[src/rtl/project_2_source.sv]
// project_2_source: registered 4-input Boolean function generator.
// Four slide switches pass through a two-flop synchronizer, an optional debounce
// filter and a truth-table lookup that drives one LED.
// The default truth table lights the LED for prime switch codes.
// Optional feature macro: PROJECT_2_SOURCE_DEBOUNCE_EN. Defining it compiles in the
// debounce filter. Without it, every synchronized code is accepted directly.
module project_2_source #(
    parameter logic [15:0] MINTERMS        = 16'h28AC,
    parameter int unsigned DEBOUNCE_CYCLES = 4
) (
    input  logic       clk,
    input  logic       rst_n,
    input  logic [3:0] sw,
    output logic       led
);

    // DEBOUNCE_CYCLES must be in 1..2^20. Elaboration stops on an illegal value.
    if ((DEBOUNCE_CYCLES < 1) || (DEBOUNCE_CYCLES > (1 << 20))) begin : g_bad_debounce_cycles
        $error("project_2_source: DEBOUNCE_CYCLES out of range 1..2^20");
    end

    logic [3:0] s1_q;
    logic [3:0] s2_q;
    logic [3:0] acc_q;
    logic [3:0] acc_d;
    logic       led_q;
    logic       led_d;

`ifdef PROJECT_2_SOURCE_DEBOUNCE_EN
    // Counter sized so that it can hold DEBOUNCE_CYCLES-1 with headroom. It never wraps.
    localparam int CNT_W = $clog2(DEBOUNCE_CYCLES) + 1;
    localparam logic [CNT_W-1:0] CNT_LAST = CNT_W'(DEBOUNCE_CYCLES - 1);

    logic [3:0]       cand_q;
    logic [3:0]       cand_d;
    logic [CNT_W-1:0] cnt_q;
    logic [CNT_W-1:0] cnt_d;

    // Debounce: a code must stay stable on s2 for DEBOUNCE_CYCLES cycles before it is accepted.
    always_comb begin
        cand_d = cand_q;
        cnt_d  = cnt_q;
        acc_d  = acc_q;
        if (s2_q != cand_q) begin
            cand_d = s2_q;
            cnt_d  = '0;
        end else if (cnt_q != CNT_LAST) begin
            cnt_d = cnt_q + 1'b1;
        end else begin
            acc_d = cand_q;
        end
    end

    // Debounce state registers. Reset discards any count that is in progress.
    always_ff @(posedge clk) begin
        if (!rst_n) begin
            cand_q <= '0;
            cnt_q  <= '0;
        end else begin
            cand_q <= cand_d;
            cnt_q  <= cnt_d;
        end
    end
`else
    // No filter: the synchronized code is accepted on the next edge.
    always_comb begin
        acc_d = s2_q;
    end
`endif

    // Truth-table lookup: the accepted code indexes MINTERMS directly.
    always_comb begin
        led_d = MINTERMS[acc_q];
    end

    // Synchronizer chain, accepted code and output register.
    always_ff @(posedge clk) begin
        if (!rst_n) begin
            s1_q  <= '0;
            s2_q  <= '0;
            acc_q <= '0;
            led_q <= 1'b0;
        end else begin
            s1_q  <= sw;
            s2_q  <= s1_q;
            acc_q <= acc_d;
            led_q <= led_d;
        end
    end

    assign led = led_q;

endmodule

[config.mk]
export PLATFORM = ihp-sg13g2
export DESIGN_NAME = project_2_source
export DESIGN_NICKNAME = d
export VERILOG_FILES = /design/src/rtl/project_2_source.sv
export SDC_FILE = /design/constraint.sdc
export NUM_CORES = 1
export LEC_CHECK = 0
export BUFFER_PORTS_ARGS = -buffer_cell sg13g2_buf_2
export CAP_MARGIN = 20
export CORE_AREA = 18 18 81 84
export DETAILED_ROUTE_END_ITERATION = 10
export DIE_AREA = 0 0 99 102
export PLACE_DENSITY = 0.45
export RECOVER_POWER = 25
export SYNTH_ARGS = -nofsm -noshare
export SYNTH_HDL_FRONTEND = slang
export SYNTH_SLANG_ARGS = --single-unit
[constraint.sdc]
create_clock -name clk -period 0.8 [get_ports clk]
set_input_delay 0.08 -clock clk [delete_from_list [all_inputs] [get_ports clk]]
set_output_delay 0.08 -clock clk [all_outputs]
set_load 0.005 [all_outputs]
[ihp-sg13g2_excerpts/config.mk]
# From ihp-sg13g2/config.mk (excerpt)
# The design's config.mk overrides what is set with ?=.
export DONT_USE_CELLS += \
sg13g2_lgcp_1 \
sg13g2_sighold \
sg13g2_slgcp_1 \
sg13g2_dfrbp_2
export MIN_ROUTING_LAYER    ?= Metal2
export MAX_ROUTING_LAYER    ?= Metal5
[ihp-sg13g2_excerpts/tech.lef]
# From ihp-sg13g2/lef/sg13g2_tech.lef (excerpt)
LAYER Metal2
  TYPE ROUTING ;
  DIRECTION VERTICAL ;
  PITCH 0.48 ;
  WIDTH 0.20 ;
END Metal2
LAYER Metal3
  TYPE ROUTING ;
  DIRECTION HORIZONTAL ;
  PITCH 0.42 ;
  WIDTH 0.20 ;
END Metal3
LAYER Metal4
  TYPE ROUTING ;
  DIRECTION VERTICAL ;
  PITCH 0.48 ;
  WIDTH 0.20 ;
END Metal4
LAYER Metal5
  TYPE ROUTING ;
  DIRECTION HORIZONTAL ;
  PITCH 0.42 ;
  WIDTH 0.20 ;
END Metal5
# From ihp-sg13g2/lef/sg13g2_stdcell.lef (excerpt)
SITE CoreSite
  CLASS CORE ;
  SIZE 0.48 BY 3.78 ;
END CoreSite
[ihp-sg13g2_excerpts/setRC.tcl]
# From ihp-sg13g2/setRC.tcl (excerpt)
# Resistance in kohm and capacitance in pF, per um of wire. Final timing uses extracted values instead.
set_layer_rc -layer Metal2 -resistance 2.53519E-03 -capacitance 1.69121E-04
set_layer_rc -layer Metal3 -resistance 1.54329E-03 -capacitance 1.82832E-04
set_layer_rc -layer Metal4 -resistance 6.31424E-04 -capacitance 1.66454E-04
set_layer_rc -layer Metal5 -resistance 6.84051E-04 -capacitance 8.57431E-05
set_wire_rc -signal -resistance 2.07259E-03 -capacitance 1.73072E-04
set_wire_rc -clock -resistance 2.48603E-03 -capacitance 1.44812E-04
[ihp-sg13g2_excerpts/cells.lib]
/* An excerpt, not the whole library; the values are those that the flow read. It holds, for a
   selection of cell families, the type with the most total area after synthesis (run 1). It also
   covers part of the worst setup path after synthesis (run 1). Delay tables are given for some arcs
   of that path, cut to the rows and columns near its slews and loads. Of an arc's conditions, only
   those that set its delay on the path are kept. Further tables are examples, with their first few
   index points only. Everything else is left out. */
/* ihp-sg13g2/lib/sg13g2_stdcell_typ_1p20V_25C.lib */
library (sg13g2_stdcell_typ_1p20V_25C) {
  delay_model : table_lookup;
  capacitive_load_unit (1,pf);
  leakage_power_unit : "1pW";
  time_unit : "1ns";
  voltage_unit : "1V";
  nom_temperature : 25;
  nom_voltage : 1.2;
  operating_conditions (sg13g2_stdcell_typ_1p20V_25C) {
    process : 1;
    temperature : 25;
    voltage : 1.2;
  }
  lu_table_template (TIMING_DELAY_7x7ds1) {
    variable_1 : input_net_transition;
    variable_2 : total_output_net_capacitance;
  }
  power_lut_template (passive_POWER_7x1ds1) {
    variable_1 : input_transition_time;
  }
  cell (sg13g2_a21o_1) {
    area : 12.7008;
    pin (X) {
      direction : "output";
      function : "((A1*A2)+B1)";
      timing () {
        related_pin : "B1";
        timing_sense : positive_unate;
        timing_type : combinational;
        when : "(A1 * !A2)";
        cell_fall (TIMING_DELAY_7x7ds1) {
          index_1 ("0.0186, 0.0966, 0.174");
          index_2 ("0.001, 0.0234, 0.039");
          values ( \
            "0.0901402, 0.154753, 0.190701", \
            "0.12255, 0.187535, 0.223801", \
            "0.146158, 0.212662, 0.249121" \
          );
        }
      }
    }
    pin (A1) {
      direction : "input";
      capacitance : 0.00271758;
      rise_capacitance : 0.00270998;
      fall_capacitance : 0.00272519;
    }
    pin (A2) {
      direction : "input";
      capacitance : 0.00280734;
      rise_capacitance : 0.00285139;
      fall_capacitance : 0.00276328;
    }
    pin (B1) {
      direction : "input";
      capacitance : 0.00263163;
      rise_capacitance : 0.00269596;
      fall_capacitance : 0.00256731;
    }
  }
  cell (sg13g2_a221oi_1) {
    area : 14.5152;
    cell_leakage_power : 157.856;
    pin (Y) {
      direction : "output";
      function : "!((A1*A2)+(B1*B2)+C1)";
      timing () {
        related_pin : "B1";
        timing_sense : negative_unate;
        timing_type : combinational;
        when : "(A1 * !A2 * B2 * !C1)";
        cell_rise (TIMING_DELAY_7x7ds1) {
          index_1 ("0.0186, 0.0966, 0.174");
          index_2 ("0.001, 0.0234");
          values ( \
            "0.0954356, 0.296232", \
            "0.122105, 0.32595", \
            "0.141586, 0.351917" \
          );
        }
      }
    }
    pin (A1) {
      direction : "input";
      capacitance : 0.00296655;
      rise_capacitance : 0.00294125;
      fall_capacitance : 0.00299185;
    }
    pin (A2) {
      direction : "input";
      capacitance : 0.00300247;
      rise_capacitance : 0.00305076;
      fall_capacitance : 0.00295419;
    }
    pin (B1) {
      direction : "input";
      capacitance : 0.00292453;
      rise_capacitance : 0.00291621;
      fall_capacitance : 0.00293285;
    }
    pin (B2) {
      direction : "input";
      capacitance : 0.00302059;
      rise_capacitance : 0.00308525;
      fall_capacitance : 0.00295594;
    }
    pin (C1) {
      direction : "input";
      capacitance : 0.0028559;
      rise_capacitance : 0.00293337;
      fall_capacitance : 0.00277843;
    }
  }
  cell (sg13g2_and2_1) {
    area : 9.072;
    cell_leakage_power : 137.61;
    pin (X) {
      direction : "output";
      function : "(A*B)";
    }
    pin (A) {
      direction : "input";
      capacitance : 0.00254256;
      rise_capacitance : 0.00254437;
      fall_capacitance : 0.00254074;
    }
    pin (B) {
      direction : "input";
      capacitance : 0.00253612;
      rise_capacitance : 0.0025895;
      fall_capacitance : 0.00248274;
    }
  }
  cell (sg13g2_dfrbpq_1) {
    area : 48.9888;
    cell_leakage_power : 510.516;
    pin (Q) {
      direction : "output";
      function : "IQ";
      timing () {
        related_pin : "CLK";
        timing_sense : non_unate;
        timing_type : rising_edge;
        cell_rise (TIMING_DELAY_7x7ds1) {
          index_1 ("0.0186, 0.0966");
          index_2 ("0.001, 0.0234");
          values ( \
            "0.156312, 0.221556", \
            "0.193883, 0.259702" \
          );
        }
      }
    }
    pin (CLK) {
      direction : "input";
      capacitance : 0.00276968;
      rise_capacitance : 0.00296935;
      fall_capacitance : 0.00253673;
      internal_power () {
        rise_power (passive_POWER_7x1ds1) {
          index_1 ("0.0186, 0.0966");
          values ( \
            "0.0110468, 0.0106605" \
          );
        }
      }
    }
    pin (D) {
      direction : "input";
      capacitance : 0.00141962;
      rise_capacitance : 0.00140953;
      fall_capacitance : 0.00142972;
    }
    pin (RESET_B) {
      direction : "input";
      capacitance : 0.00508666;
      rise_capacitance : 0.00509659;
      fall_capacitance : 0.00507838;
    }
    ff (IQ,IQN) {
      clear : "RESET_B'";
      clocked_on : "CLK";
      next_state : "D";
    }
  }
  cell (sg13g2_inv_4) {
    area : 10.8864;
    cell_leakage_power : 251.89;
    pin (Y) {
      direction : "output";
      function : "!(A)";
      timing () {
        related_pin : "A";
        timing_sense : negative_unate;
        timing_type : combinational;
        cell_fall (TIMING_DELAY_7x7ds1) {
          index_1 ("0.0186, 0.0966, 0.174");
          index_2 ("0.001, 0.0936, 0.156");
          values ( \
            "0.0162646, 0.0721143, 0.106943", \
            "0.0319803, 0.117677, 0.155566", \
            "0.0399339, 0.151627, 0.196367" \
          );
        }
      }
    }
    pin (A) {
      direction : "input";
      capacitance : 0.0112211;
      rise_capacitance : 0.0114223;
      fall_capacitance : 0.0110198;
    }
  }
}
The excerpt's cells in the synthesized netlist (run 1):

Instances and area
* dfrbpq_1: number 13, area of all instances 636.9 um^2
* and2_1: number 12, area of all instances 108.9 um^2
* a221oi_1: number 1, area of all instances 14.5 um^2
* a21o_1: number 1, area of all instances 12.7 um^2
* inv_4: number 1, area of all instances 10.9 um^2
* types not in the excerpt (3): number 3, area of all instances 25.4 um^2
* all cells: number 31, area of all instances 809.2 um^2

Cell delays on the worst setup path before layout (run 1):

No wires, ideal clock.

* path kind: register to register
* clock arrival at the launching flip-flop: 0.0000 ns

Arc by arc
* dfrbpq_1: arc CLK -> Q, edge in and out rise -> rise, slew at the input 0.0000 ns, output load 0.0114 pF, cell delay 0.1776 ns, arrival at the output 0.1776 ns
* inv_4: arc A -> Y, edge in and out rise -> fall, slew at the input 0.0572 ns, output load 0.0056 pF, cell delay 0.0275 ns, arrival at the output 0.2052 ns
* a21o_1: arc B1 -> X, edge in and out fall -> fall, slew at the input 0.0172 ns, output load 0.0029 pF, cell delay 0.0951 ns, arrival at the output 0.3003 ns
* a221oi_1: arc B1 -> Y, edge in and out fall -> rise, slew at the input 0.0274 ns, output load 0.0014 pF, cell delay 0.1021 ns, arrival at the output 0.4024 ns

* arrival: 0.4024 ns
* required time: 0.6621 ns
* setup slack: 0.2597 ns

==> impl_metrics.toml, run 1 <==
[worst_setup_path]
r2r_slack_ns = 0.19
path_class = "reg2reg"
crit_path_top_delay_cell = "dfrbpq_1"
crit_arrival_ns = 0.64
reg2reg_depth = 3
worst_setup_path_start_kind = "register"
path_cells = "inv_4, a21o_1, a221oi_1"
r2r-start = "acc_q[0]$_SDFF_PN0_"
cp.required_ns = 0.83
endpoint_kind = "register"
crit_buf_inv = 1
crit_path_max_incr_delay_ns = 0.21
crit_fanout = 2
crit_family = "compound AO/OA/AOI/OAI gates"
timing.rr.end = "led$_SDFF_PN0_"

[cells_and_area]
areaGrowthSynthToFinish_pct = 21.1
finalInstanceArea_um2 = 980
antenna_cells = 0
final_core_util = 0.244
nNetsFinal = 60
layout-drive-gt1-share = 0.170
n_fill_cell = 285
ff_latch_area_um2 = 637
multi_input_area_um2 = 145

[drt]
wire_per_inst_um = 14.8
drt-pass1-iter-count = 4
viasPerCell = 4.00
routed_wl_um = 785
drtIter0Drc = 10
antenna_left = 0
route.detailed.drc = 0
vias = 212

[worst_hold_path]
hp-start = "sw[1]"
min_path_cells = 2
worst_hold_path_type = "in2reg"
hold_path_end = "s1_q[1]$_SDFF_PN0_"

[synth]
synth_common_cells = "dfrbpq_1, and2_1"
synth_top_area_share = 0.787
seq_area_frac_synth = 0.787
syn_inst = 31
yosys.area.top_type = "dfrbpq_1"
synth_area_leaders = "dfrbpq_1, and2_1, a221oi_1, a21o_1, inv_4"
synth_top_flop_cell = "dfrbpq_1"
yosys_register_bits = 13
syn-cell-area_um2 = 809
ys_warn_count = 1
yosysMostFrequentCell = "dfrbpq_1"
ys_types = 8
avgSynthCellArea_um2 = 26.1

[cts]
htreeDepth = 1
clockBufferDepth = 2
cts_tree = "built"
cts.sinks = 13
ctsHoldBuffers = 0
cts_resized = 0
clock_latency_ns = 0.17
clkSlewWorstSetupHoldPaths_ns = 0.07
postCtsSetupRepairBufs = 0
root_buffer = "buf_2"
cts_buffers = 3

[timing]
drv_fanout = 0
hold_slack_ns = 0.0593
setup-tns-final_ns = 0
hold_viol_final = 0
slew_headroom = 0.949
setup_viol = 0
fin_crit_sh = 0.764
finClkSkew_ns = 0.00368
tightest_slew_ns = 0.129
slew_violations = 0
rsz0062_at_grt = "false"
fmax_mhz = 1640
period_minus_slack_ns = 0.611

[placement]
placed_area_um2 = 949
gp_congestion = 0.456
port_buffers = 6

[global_routing]
grt.total_usage = 0.0134
metal4_usage = 0
grt_pass1_wl_um = 1320
grt_max_degree = 9
gr-total-overflow = 0
grt_use_metal2 = 0.0263
antenna_found_initial = 0
grt_pass1_vias = 226
use_metal3 = 0.0268
top_usage_layer = "Metal3"

[floorplan]
die-height_um = 102
initial_core_util = 0.202
core-area_um2 = 4010
num_io_pins = 7
fp.dieW_um = 99
core.rowCount = 17
dieArea_um2 = 10100
taps = 0

[outcome]
status = "finished, final reports clean"

[power]
p_leak_nw = 191
power.density_nw_per_um2 = 1160
ir_worst_vdd_mv = 5.25

[job]
maxCapViolCount = 0
cell type report:
cell class                      count  share of cell area
Inverter                            1              0.0111
Clock inverter                      1             0.00556
Timing Repair Buffer                7              0.0611
Clock buffer                        3              0.0278
Multi-Input combinational cell     15               0.148
Tie cell                           13              0.0963
Sequential cell                    13               0.650
cells by family after synthesis:
group	after synthesis	share of synthesized area
AND/OR/NAND/NOR	12	0.135
buffers and inverters	2	0.0247
other	1	0.00897
flip-flops	13	0.787
AO/OA/AOI/OAI	3	0.0448
how the worst max path moves through the flow:
stage                        start              to  slack [ns]  cells past startpoint
3_5_place_dp   acc_q[0]$_SDFF_PN0_  led$_SDFF_PN0_        0.20                      3
4_1_cts        acc_q[0]$_SDFF_PN0_  led$_SDFF_PN0_        0.17                      3
3_3_place_gp   acc_q[0]$_SDFF_PN0_  led$_SDFF_PN0_        0.22                      3
6_report       acc_q[0]$_SDFF_PN0_  led$_SDFF_PN0_        0.19                      3
2_1_floorplan  acc_q[0]$_SDFF_PN0_  led$_SDFF_PN0_        0.26                      3
5_1_grt        acc_q[0]$_SDFF_PN0_  led$_SDFF_PN0_        0.13                      3
routing by layer:
metal,routed length [um],up-vias
Metal1,-,138
Metal2,401,74
Metal3,383,0
Metal4,0,0
Metal5,0,-
layout by cell type (no fill, tap or decap), drive strengths merged:
cell	Yosys	final
buf	1	10
and2	12	12
o21ai	1	1
tiehi	1	13
a21o	1	1
dfrbpq	13	13
inv	1	2
a221oi	1	1
state kept, by name, indices dropped and copies added, names as in the netlist:
name / flops
s1_q: 4
acc_q: 4
acc_d: 4
led: 1
worst register-to-register path: stages, from the launching register on:
cell      delay [ns]
dfrbpq_1        0.21
inv_4           0.03
a21o_1          0.10
a221oi_1        0.13
metrics by stage:
stage	setup slack, ns	power, mW	std cells
global route	0.128	1.17	53
finish	0.189	1.13	53
detailed placement	0.198	0.950	49
floorplan	0.260	0.937	43
global placement	0.219	0.949	49
CTS	0.173	1.15	53
power breakdown:
| part | switching, mW | total (mW) | internal [mW] |
|---|---|---|---|
| logic | 0.0157 | 0.0312 | 0.0155 |
| clock network | 0.122 | 0.201 | 0.0790 |
| registers | 0.00381 | 0.900 | 0.897 |
| total | 0.142 | 1.13 | 0.991 |
Note: power is estimated with default switching activity, not from simulation.
==> inputs of run 2 (changes only) <==
--- a/config.mk
+++ b/config.mk
@@ -5,12 +5,13 @@
 export SDC_FILE = /design/constraint.sdc
 export NUM_CORES = 1
 export LEC_CHECK = 0
+export ABC_AREA = 1
 export BUFFER_PORTS_ARGS = -buffer_cell sg13g2_buf_2
 export CAP_MARGIN = 20
 export CORE_AREA = 18 18 81 84
 export DETAILED_ROUTE_END_ITERATION = 10
 export DIE_AREA = 0 0 99 102
-export PLACE_DENSITY = 0.45
+export PLACE_DENSITY = 0.47
 export RECOVER_POWER = 25
 export SYNTH_ARGS = -nofsm -noshare
 export SYNTH_HDL_FRONTEND = slang
==> impl_metrics.toml, run 2 <==
[drt]
maxUsedRoutingLayer = "Metal3"
routed_wl_um = 889
dr_wl_metal3_um = 380
vias = 249
drtIter0Drc = 12
drt-pass1-iter-count = 2
viasPerCell = 3.51
dr_wl_metal4_um = 0
route.detailed.drc = 0
wire_per_inst_um = 12.5
antenna_left = 0
metal2Wirelength_um = 509

[cells_and_area]
nNetsFinal = 78
final_common_cell = "nand2_1"
layout-drive-gt1-share = 0.155
finalInstanceArea_um2 = 1060
mostFrequentLayoutCells = "nand2_1, inv_1, dfrbpq_1, tiehi, buf_2"
antenna_cells = 0
areaGrowthSynthToFinish_pct = 17.3

[cts]
cts.sinks = 13
clock_latency_ns = 0.17
htreeDepth = 1
cts_buffers = 3
root_buffer = "buf_2"
cts_tree = "built"
postCtsSetupRepairBufs = 0
clockBufferDepth = 2
clkSlewWorstSetupHoldPaths_ns = 0.08
ctsHoldBuffers = 0
cts_resized = 0

[timing]
fin_crit_sh = 0.692
tightest_slew_ns = 0.134
rsz0062_at_grt = "false"
setup-tns-final_ns = 0
fmax_mhz = 1810
slew_violations = 0
hold_viol_final = 0
period_minus_slack_ns = 0.554
finClkSkew_ns = 0.00461
slew_headroom = 0.947
drv_fanout = 0
setup_viol = 0

[worst_setup_path]
path_class = "reg2reg"
endpoint_kind = "register"
cp.required_ns = 0.86
cp-startpoint = "acc_q[2]$_SDFF_PN0_"
r2r_slack_ns = 0.25
reg2reg_depth = 4
worst_setup_path_start_kind = "register"
r2r-start = "acc_q[2]$_SDFF_PN0_"
crit_fanout = 2
crit_arrival_ns = 0.61
cp-endpoint = "led$_SDFF_PN0_"
timing.rr.end = "led$_SDFF_PN0_"

[synth]
yosys.area.top_type = "dfrbpq_1"
synth-simple-area-share = 0.171
yosysMostFrequentCell = "nand2_1"
synth_area_leaders = "dfrbpq_1, nand2_1, inv_1, buf_8, nand2_2"
syn_inst = 49
synth_top_flop_cell = "dfrbpq_1"
synth_comb_area_leader = "simple AND/OR/NAND/NOR gates"
ys_types = 8
syn-cell-area_um2 = 904
avgSynthCellArea_um2 = 18.4
synth_common_cells = "nand2_1, dfrbpq_1, inv_1"
seq_area_frac_synth = 0.705
synth_xor_area_frac = 0
synth_mux_area_frac = 0
yosys_register_bits = 13
synth_top_area_share = 0.705
synth_compound_area_frac = 0
ys_warn_count = 1

[global_routing]
grt.total_usage = 0.0150
gr-total-overflow = 0
grt_pass1_vias = 261
antenna_found_initial = 0
grt_pass1_wl_um = 1500
grt_max_degree = 9

[floorplan]
die-height_um = 102
taps = 0
core-area_um2 = 4010
core.rowCount = 17
dieArea_um2 = 10100
initial_core_util = 0.225
num_io_pins = 7
fp.dieW_um = 99

[worst_hold_path]
worst_hold_path_type = "in2reg"

[placement]
port_buffers = 6
gp_congestion = 0.456
placed_area_um2 = 1030

[power]
power.density_nw_per_um2 = 1080
p_leak_nw = 186
ir_worst_vdd_mv = 2.86

[job]
maxCapViolCount = 0

[outcome]
status = "finished, final reports clean"
[run 2: cell types whose count changed in the layout (fill, tap and decap cells not counted), sizes merged]
cell / delta
inv: +13
a221oi: -1
o21ai: -1
and2: -12
nor2b: +1
a21o: -1
nand2: +19
[run 2: layer usage]
metal,global-route usage,vias up
Metal5,0,-
Metal4,0,0
Metal3,0.0253,0
Metal2,0.0357,74
Metal1,-,175
[run 2: kinds of logic after synthesis]
family,count (synthesis)
and+or+nand+nor,20
buffers and inverters,15
DFF,13
other,1
[run 2: final cells by class]
cell class              instances  area [um2]
fillers                       283        2950
flip-flops and latches         13         637
multi-input cells              20         154
tie cells                      13        94.3
inverters                      14        81.6
repair buffers                  7        59.9
clock buffers                   3        27.2
clock inverters                 1        5.44
[run 2: worst min path at each step]
| stage | from | end | slack, ns | depth (start not counted) |
|---|---|---|---|---|
| 2_1_floorplan | rst_n | acc_d[1]$_SDFF_PN0_ | 0.16 | 2 |
| 3_3_place_gp | sw[1] | s1_q[1]$_SDFF_PN0_ | 0.23 | 3 |
| 3_5_place_dp | sw[2] | s1_q[2]$_SDFF_PN0_ | 0.23 | 3 |
| 4_1_cts | sw[2] | s1_q[2]$_SDFF_PN0_ | 0.03 | 3 |
| 5_1_grt | sw[1] | s1_q[1]$_SDFF_PN0_ | 0.03 | 3 |
| 6_report | sw[2] | s1_q[2]$_SDFF_PN0_ | 0.05 | 3 |
[run 2: critical path, stage by stage (launching register included)]
cell	delay (ns)
dfrbpq_1	0.23
nand2_1	0.06
nand2_1	0.04
nand2_1	0.05
nor2b_1	0.05
[run 2: stage by stage]
step / utilization / power (mW) / instances / hold WS (ns) / worst slack, ns
5_1_grt: 0.264 / 1.18 / 71 / 0.0299 / 0.181
6_report: 0.264 / 1.14 / 71 / 0.0466 / 0.246
3_3_place_gp: 0.257 / 0.949 / 67 / 0.229 / 0.255
2_1_floorplan: - / 0.941 / 61 / 0.159 / 0.319
3_5_place_dp: 0.257 / 0.950 / 67 / 0.229 / 0.229
4_1_cts: 0.265 / 1.16 / 71 / 0.0347 / 0.236
[run 2: where the power goes]
part | total (mW) | internal, mW | switching, mW
Sequential | 0.899 | 0.895 | 0.00444
Combinational | 0.0320 | 0.0128 | 0.0191
Clock | 0.210 | 0.0792 | 0.131
